**config.mk**
```make
export PLATFORM = ihp-sg13g2
export DESIGN_NAME = vc_crossbar_router
export DESIGN_NICKNAME = d
export VERILOG_FILES = /design/src/rtl/vc_crossbar_router_pkg.sv /design/src/rtl/vc_crossbar_router_arb.sv /design/src/rtl/vc_crossbar_router.sv
export SDC_FILE = /design/constraint.sdc
export NUM_CORES = 1
export LEC_CHECK = 0
export ABC_AREA = 1
export CAP_MARGIN = 20
export CORE_UTILIZATION = 45
export DETAILED_ROUTE_END_ITERATION = 16
export DONT_BUFFER_PORTS = 1
export HOLD_SLACK_MARGIN = 0.06
export PLACE_DENSITY = 0.69
export SLEW_MARGIN = 20
export SYNTH_ARGS = -nofsm -noshare
export SYNTH_HDL_FRONTEND = slang
export SYNTH_HIERARCHICAL = 1
export SYNTH_SLANG_ARGS = --single-unit
```
**constraint.sdc**
```tcl
create_clock -name clk -period 3 [get_ports clk]
set_input_delay 0.6 -clock clk [delete_from_list [all_inputs] [get_ports clk]]
set_output_delay 0.6 -clock clk [all_outputs]
set_load 0.01 [all_outputs]
```
**src/rtl/vc_crossbar_router_pkg.sv**
```systemverilog
// Shared constants and helpers for the 3x3 val/rdy crossbar router.
//   NUM_PORTS    : number of input and output ports
//   DEST_W       : width of a destination / source index
//   DEST_ILLEGAL : destination code that is accepted and then dropped
//   next_idx3    : increment modulo 3, used by the round-robin pointers
package vc_crossbar_router_pkg;

  localparam int                NUM_PORTS    = 3;
  localparam int                DEST_W       = 2;
  localparam logic [DEST_W-1:0] DEST_ILLEGAL = 2'd3;

  function automatic logic [DEST_W-1:0] next_idx3(input logic [DEST_W-1:0] idx);
    return (idx >= 2'd2) ? 2'd0 : idx + 2'd1;
  endfunction

endpackage

```
**src/rtl/vc_crossbar_router_arb.sv**
```systemverilog
// Three-way round-robin arbiter with an internal priority pointer.
//   clk, reset : clock, asynchronous active-high reset (pointer -> 0)
//   req_i      : request bit per input
//   en_i       : a transfer completed this cycle; advance the pointer
//   gnt_o      : one-hot grant (all zero when no request)
//   gnt_idx_o  : encoded grant, 0 when no request
module round_robin_arb3
  import vc_crossbar_router_pkg::*;
(
  input  logic              clk,
  input  logic              reset,
  input  logic [2:0]        req_i,
  input  logic              en_i,
  output logic [2:0]        gnt_o,
  output logic [DEST_W-1:0] gnt_idx_o
);

  logic [DEST_W-1:0] ptr_q;
  logic [DEST_W-1:0] ptr_d;
  logic [DEST_W-1:0] cand_s;

  // Search ptr, ptr+1, ptr+2 (mod 3); first requester wins.
  always_comb begin
    gnt_o     = 3'b000;
    gnt_idx_o = 2'd0;
    cand_s    = ptr_q;
    for (int k = 0; k < NUM_PORTS; k++) begin
      if (req_i[cand_s] && (gnt_o == 3'b000)) begin
        gnt_o[cand_s] = 1'b1;
        gnt_idx_o     = cand_s;
      end else begin
        gnt_o = gnt_o;
      end
      cand_s = next_idx3(cand_s);
    end
  end

  // Pointer moves past the winner only when a transfer actually happens,
  // so the presented message stays stable under backpressure.
  always_comb begin
    if (en_i && (req_i != 3'b000)) begin
      ptr_d = next_idx3(gnt_idx_o);
    end else begin
      ptr_d = ptr_q;
    end
  end

  // Pointer register.
  always_ff @(posedge clk or posedge reset) begin
    if (reset) begin
      ptr_q <= 2'd0;
    end else begin
      ptr_q <= ptr_d;
    end
  end

endmodule

```
**src/rtl/vc_crossbar_router.sv**
```systemverilog
// Three-input / three-output val/rdy router stage. Each input owns a
// one-entry buffer; each output has its own round-robin arbiter whose
// encoded grant selects the payload through a 3:1 mux.
//   clk, reset          : clock, asynchronous active-high reset
//   inN_val/rdy/msg/dest: input port N handshake, payload, destination
//   outN_val/rdy/msg/src: output port N handshake, payload, source index
// out_rdy -> in_rdy is a combinational path (through the grant); the
// payload path from input to output is always registered.
module vc_crossbar_router
  import vc_crossbar_router_pkg::*;
#(
  parameter int BIT_WIDTH = 32
) (
  input  logic                 clk,
  input  logic                 reset,
  input  logic                 in0_val,
  output logic                 in0_rdy,
  input  logic [BIT_WIDTH-1:0] in0_msg,
  input  logic [DEST_W-1:0]    in0_dest,
  input  logic                 in1_val,
  output logic                 in1_rdy,
  input  logic [BIT_WIDTH-1:0] in1_msg,
  input  logic [DEST_W-1:0]    in1_dest,
  input  logic                 in2_val,
  output logic                 in2_rdy,
  input  logic [BIT_WIDTH-1:0] in2_msg,
  input  logic [DEST_W-1:0]    in2_dest,
  output logic                 out0_val,
  input  logic                 out0_rdy,
  output logic [BIT_WIDTH-1:0] out0_msg,
  output logic [DEST_W-1:0]    out0_src,
  output logic                 out1_val,
  input  logic                 out1_rdy,
  output logic [BIT_WIDTH-1:0] out1_msg,
  output logic [DEST_W-1:0]    out1_src,
  output logic                 out2_val,
  input  logic                 out2_rdy,
  output logic [BIT_WIDTH-1:0] out2_msg,
  output logic [DEST_W-1:0]    out2_src
);

  logic [NUM_PORTS-1:0] in_val_s, in_rdy_s, out_rdy_s, out_val_s;
  logic [BIT_WIDTH-1:0] in_msg_s  [NUM_PORTS];
  logic [DEST_W-1:0]    in_dest_s [NUM_PORTS];
  logic [BIT_WIDTH-1:0] out_msg_s [NUM_PORTS];
  logic [DEST_W-1:0]    out_src_s [NUM_PORTS];

  logic [NUM_PORTS-1:0] full_q, full_d;
  logic [BIT_WIDTH-1:0] msg_q  [NUM_PORTS];
  logic [BIT_WIDTH-1:0] msg_d  [NUM_PORTS];
  logic [DEST_W-1:0]    dest_q [NUM_PORTS];
  logic [DEST_W-1:0]    dest_d [NUM_PORTS];

  logic [NUM_PORTS-1:0] req_s   [NUM_PORTS];  // req_s[out][in]
  logic [NUM_PORTS-1:0] gnt_s   [NUM_PORTS];  // gnt_s[out][in]
  logic [DEST_W-1:0]    gnt_idx_s [NUM_PORTS];
  logic [NUM_PORTS-1:0] xfer_s, granted_s, drop_s, load_s;

  assign in_val_s  = {in2_val, in1_val, in0_val};
  assign out_rdy_s = {out2_rdy, out1_rdy, out0_rdy};
  assign in_msg_s[0] = in0_msg;   assign in_dest_s[0] = in0_dest;
  assign in_msg_s[1] = in1_msg;   assign in_dest_s[1] = in1_dest;
  assign in_msg_s[2] = in2_msg;   assign in_dest_s[2] = in2_dest;

  assign in0_rdy = in_rdy_s[0];
  assign in1_rdy = in_rdy_s[1];
  assign in2_rdy = in_rdy_s[2];
  assign out0_val = out_val_s[0]; assign out0_msg = out_msg_s[0]; assign out0_src = out_src_s[0];
  assign out1_val = out_val_s[1]; assign out1_msg = out_msg_s[1]; assign out1_src = out_src_s[1];
  assign out2_val = out_val_s[2]; assign out2_msg = out_msg_s[2]; assign out2_src = out_src_s[2];

  // Request matrix, grant fan-in and input readiness. An illegal-dest
  // entry drains by itself, so it behaves like a grant for in_rdy.
  always_comb begin
    for (int j = 0; j < NUM_PORTS; j++) begin
      for (int i = 0; i < NUM_PORTS; i++) begin
        req_s[j][i] = full_q[i] && (dest_q[i] == DEST_W'(j));
      end
      xfer_s[j] = out_val_s[j] && out_rdy_s[j];
    end
    for (int i = 0; i < NUM_PORTS; i++) begin
      granted_s[i] = 1'b0;
      for (int j = 0; j < NUM_PORTS; j++) begin
        granted_s[i] = granted_s[i] | (gnt_s[j][i] & out_rdy_s[j]);
      end
      drop_s[i]   = full_q[i] && (dest_q[i] == DEST_ILLEGAL);
      in_rdy_s[i] = !full_q[i] || granted_s[i] || drop_s[i];
      load_s[i]   = in_val_s[i] && in_rdy_s[i];
    end
  end

  // One arbiter per output, pointer advanced on a completed transfer.
  for (genvar gj = 0; gj < NUM_PORTS; gj++) begin : g_arb
    round_robin_arb3 u_arb (
      .clk       (clk),
      .reset     (reset),
      .req_i     (req_s[gj]),
      .en_i      (xfer_s[gj]),
      .gnt_o     (gnt_s[gj]),
      .gnt_idx_o (gnt_idx_s[gj])
    );
  end

  // Output 3:1 mux; payload and source forced to zero when idle.
  always_comb begin
    for (int j = 0; j < NUM_PORTS; j++) begin
      out_val_s[j] = |req_s[j];
      out_msg_s[j] = {BIT_WIDTH{1'b0}};
      out_src_s[j] = 2'd0;
      if (out_val_s[j]) begin
        out_src_s[j] = gnt_idx_s[j];
        case (gnt_idx_s[j])
          2'd0:    out_msg_s[j] = msg_q[0];
          2'd1:    out_msg_s[j] = msg_q[1];
          2'd2:    out_msg_s[j] = msg_q[2];
          default: out_msg_s[j] = {BIT_WIDTH{1'b0}};
        endcase
      end else begin
        out_src_s[j] = 2'd0;
      end
    end
  end

  // Buffer next state: a new accept wins over a departure in the same cycle.
  always_comb begin
    for (int i = 0; i < NUM_PORTS; i++) begin
      full_d[i] = full_q[i];
      msg_d[i]  = msg_q[i];
      dest_d[i] = dest_q[i];
      if (load_s[i]) begin
        full_d[i] = 1'b1;
        msg_d[i]  = in_msg_s[i];
        dest_d[i] = in_dest_s[i];
      end else if (granted_s[i] || drop_s[i]) begin
        full_d[i] = 1'b0;
      end else begin
        full_d[i] = full_q[i];
      end
    end
  end

  // Input buffer registers; reset discards anything buffered.
  always_ff @(posedge clk or posedge reset) begin
    if (reset) begin
      full_q <= 3'b000;
      for (int i = 0; i < NUM_PORTS; i++) begin
        msg_q[i]  <= {BIT_WIDTH{1'b0}};
        dest_q[i] <= 2'd0;
      end
    end else begin
      full_q <= full_d;
      for (int i = 0; i < NUM_PORTS; i++) begin
        msg_q[i]  <= msg_d[i];
        dest_q[i] <= dest_d[i];
      end
    end
  end

endmodule

```
==> results.toml <==
[critical_path]
crit_path_top_delay_cell = "sg13g2_a21oi_1"
crit_chain = "inv_1, nor3_2, inv_1, nor2_2, nor2_1, nand3_1, nand3_1, nor3_2, nand2_2, nand2b_2, inv_1, nor2_2, buf_2, buf_2, a22oi_1, a21oi_1"
critPathCaptureType = "primary output"
worst_path_most_repeated_cell = "sg13g2_inv_1"
r2r_cells = 17
arrival_ns = 2.21
critical_path_peak_fanout = 5
worstSetupPathType = "reg2out"
timing.critical_path.slowest_cell_delay_ns = 0.23
required_ns = 2.40
r2r_slack_ns = 0.52
worstSetupStartpointType = "register"

[die]
dieWidth_um = 216
die_y_um = 216
tapcell.inserted = 0
fp.dieArea_sq_um = 46500
io_pins = 218
rows = 47
initial_utilization_pct = 45.9
core_outline_area_sq_um = 32000

[yosys]
mapped_nets = 1116
synth-seq-cells = 111
synth.yosys.seq_area_share_pct = 37.0
yosysUniqueCellTypes = 28
synth_area_per_cell_sq_um = 14.6
yosys_warnings = 6
synthCells = 1006
post_synthesis_cell_area_sq_um = 14700

[clock_tree]
cts_buffer_depth = 2
worst_setup_hold_path_clk_slew_ns = 0.03
cts_hold_buf = 0
cts_num_sinks = 111
cts_made_buffers = 17
cts.root.buffer_cell = "sg13g2_buf_8"
cts-htree-levels = 4
cts_tree = "built"
clock_latency_of_the_later_clocked_register_in_the_worst_skew_pair_ns = 0.30

[sta]
worst_slack_ns = 0.188
drv_fanout = 1
max-slew-margin-rel_pct = 87.7
report.final.slew_viol_count = 0
fmax_mhz = 356
clock_skew_ns = 0.00490
number_of_failing_hold_endpoints_at_the_final_stage = 0
rsz0062_at_grt = "yes"
timing.final.crit_period_ns = 2.81
final_min_period_over_clock_period_pct = 93.7
setup_viol = 0
transition_time_of_the_tightest_slew_check_pin_ns = 0.309

[worst_hold_path]
worstHoldPathCells = 2
hp-class = "reg2reg"

[job]
maxCapViolations = 0

[global_route]
grt_pass1_wl_um = 57000
grt_use_total_pct = 11.2
grt-ovfl-total = 0
first_global_vias = 7359
grt_antenna_before_repair = 0
grt_max_degree = 36

[route]
detail_route.iter0.violations = 504
routed-via-count = 7681
drcViolationCount = 0
drt.antenna.violating_nets = 0
drt_wl_total_um = 40100
post_dr_wirelength_cell_um = 36.7
first_pass_iters = 5
drt-vias-per-instance = 7.02

[placed_design]
hpwl_um = 31100
post_dp_cell_area_sq_um = 14200
gp_congestion = 0.577
io_buffers = 0
place.detailed.instances = 1041
pre_cts_ws_ns = 0.323

[layout]
drive_above_1_share_pct = 30.7
final_net_count = 1205
areaGrowthSynthToFinish_pct = 4.66
non_filler_instance_count_after_layout = 1094
fill_cells = 1944
antenna_cells_inserted = 0
finalInstanceArea_sq_um = 15400
finalCoreUtilization_pct = 48.1

[outcome]
run_status = "complete, but fails checks"
violations = "fanout limit"
## synth_stat cells, drive strengths merged
cell type  count  area [sq um]
nor3          21           299
inv           46           305
nand2        358          3350
nor2b          5          45.4
o21ai          6          54.4
nor2          35           319
buf           84          1450
a221oi         2          29.0
nand3        120          1090
a22oi         97          1050
a21oi        103          1040
or2            3          27.2
and3           3          38.1
a21o           3          38.1
dfrbpq       111          5440
nand4          3          32.7
nand2b         6          70.8
## per-stage QoR
| step | setup TNS [ns] | hold WS, ns |
|---|---|---|
| 6_report | 0 | 0.320 |
| 3_5_place_dp | 0 | 0.307 |
| 2_1_floorplan | 0 | 0.283 |
| 3_3_place_gp | 0 | 0.305 |
| 5_1_grt | -0.0909 | 0.330 |
| 4_1_cts | 0 | 0.317 |
## flip-flops by register name, summed over array words and instances, names as in the netlist
| name | flops |
|---|---|
| dest_q | 6 |
| g_arb.u_arb/ptr_q | 6 |
| msg_q | 96 |
| full_q | 3 |
## cells in the final DEF, fill, tap and decap left out, drive strengths merged, types with 6 or more instances in the layout
| cell type | instances |
|---|---|
| a21oi | 103 |
| a22oi | 97 |
| buf | 171 |
| dfrbpq | 111 |
| inv | 47 |
| nand2 | 358 |
| nand2b | 6 |
| nand3 | 120 |
| nor2 | 35 |
| nor3 | 21 |
| o21ai | 6 |
## critical path: cells and delay by family, from the launching register on
| kind | cells | cell delay (ns) |
|---|---|---|
| buffers and inverters | 5 | 0.48 |
| DFF | 1 | 0.21 |
| AOI/OAI and AO/OA | 2 | 0.30 |
| and+or+nand+nor | 9 | 0.90 |
## path summary, 6_finish.rpt
path,start,end
min in group asynchronous,reset,g_arb[1].u_arb/ptr_q[1]$_DFFE_PP0P_
max,full_q[0]$_DFFE_PP0P_,out1_msg[1]
max in group asynchronous,reset,msg_q[1]$_DFFE_PP0P_
min reg2reg,msg_q[53]$_DFFE_PP0P_,msg_q[53]$_DFFE_PP0P_
min,msg_q[53]$_DFFE_PP0P_,msg_q[53]$_DFFE_PP0P_
max reg2reg,full_q[2]$_DFFE_PP0P_,msg_q[15]$_DFFE_PP0P_
## layout make-up
cell class | instances | area [sq um] | area share [%]
clock buffer | 17 | 749 | 4.88
clock inverter | 1 | 5.44 | 0.0354
inverter | 46 | 305 | 1.98
multi-input combinational | 765 | 7560 | 49.2
sequential | 111 | 5440 | 35.4
timing repair buffer | 154 | 1310 | 8.53
## per-layer routing
layer	wire, um	up-vias	GRT usage (%)
Metal1	-	3667	-
Metal4	2450	2	0.161
Metal3	18500	363	18.5
Metal5	4	-	0
Metal2	19200	3649	26.8
## cell families after synthesis
kind of cell / after synthesis / synth area share, %
AND/OR/NAND/NOR: 554 / 35.9
flip-flops: 111 / 37.0
buffers and inverters: 130 / 12.0
AO/OA/AOI/OAI: 211 / 15.1
## what timing repair did
item | in CTS | in global routing
pin swaps | 3 | 10
endpoints found under the setup margin | 9 | 91
setup buffers | 9 | 26
cloned | 0 | 0
gates resized for setup | 0 | 21
Power is not shown: default switching activity piles up to over one toggle a cycle in this logic, so the estimate is an artifact.
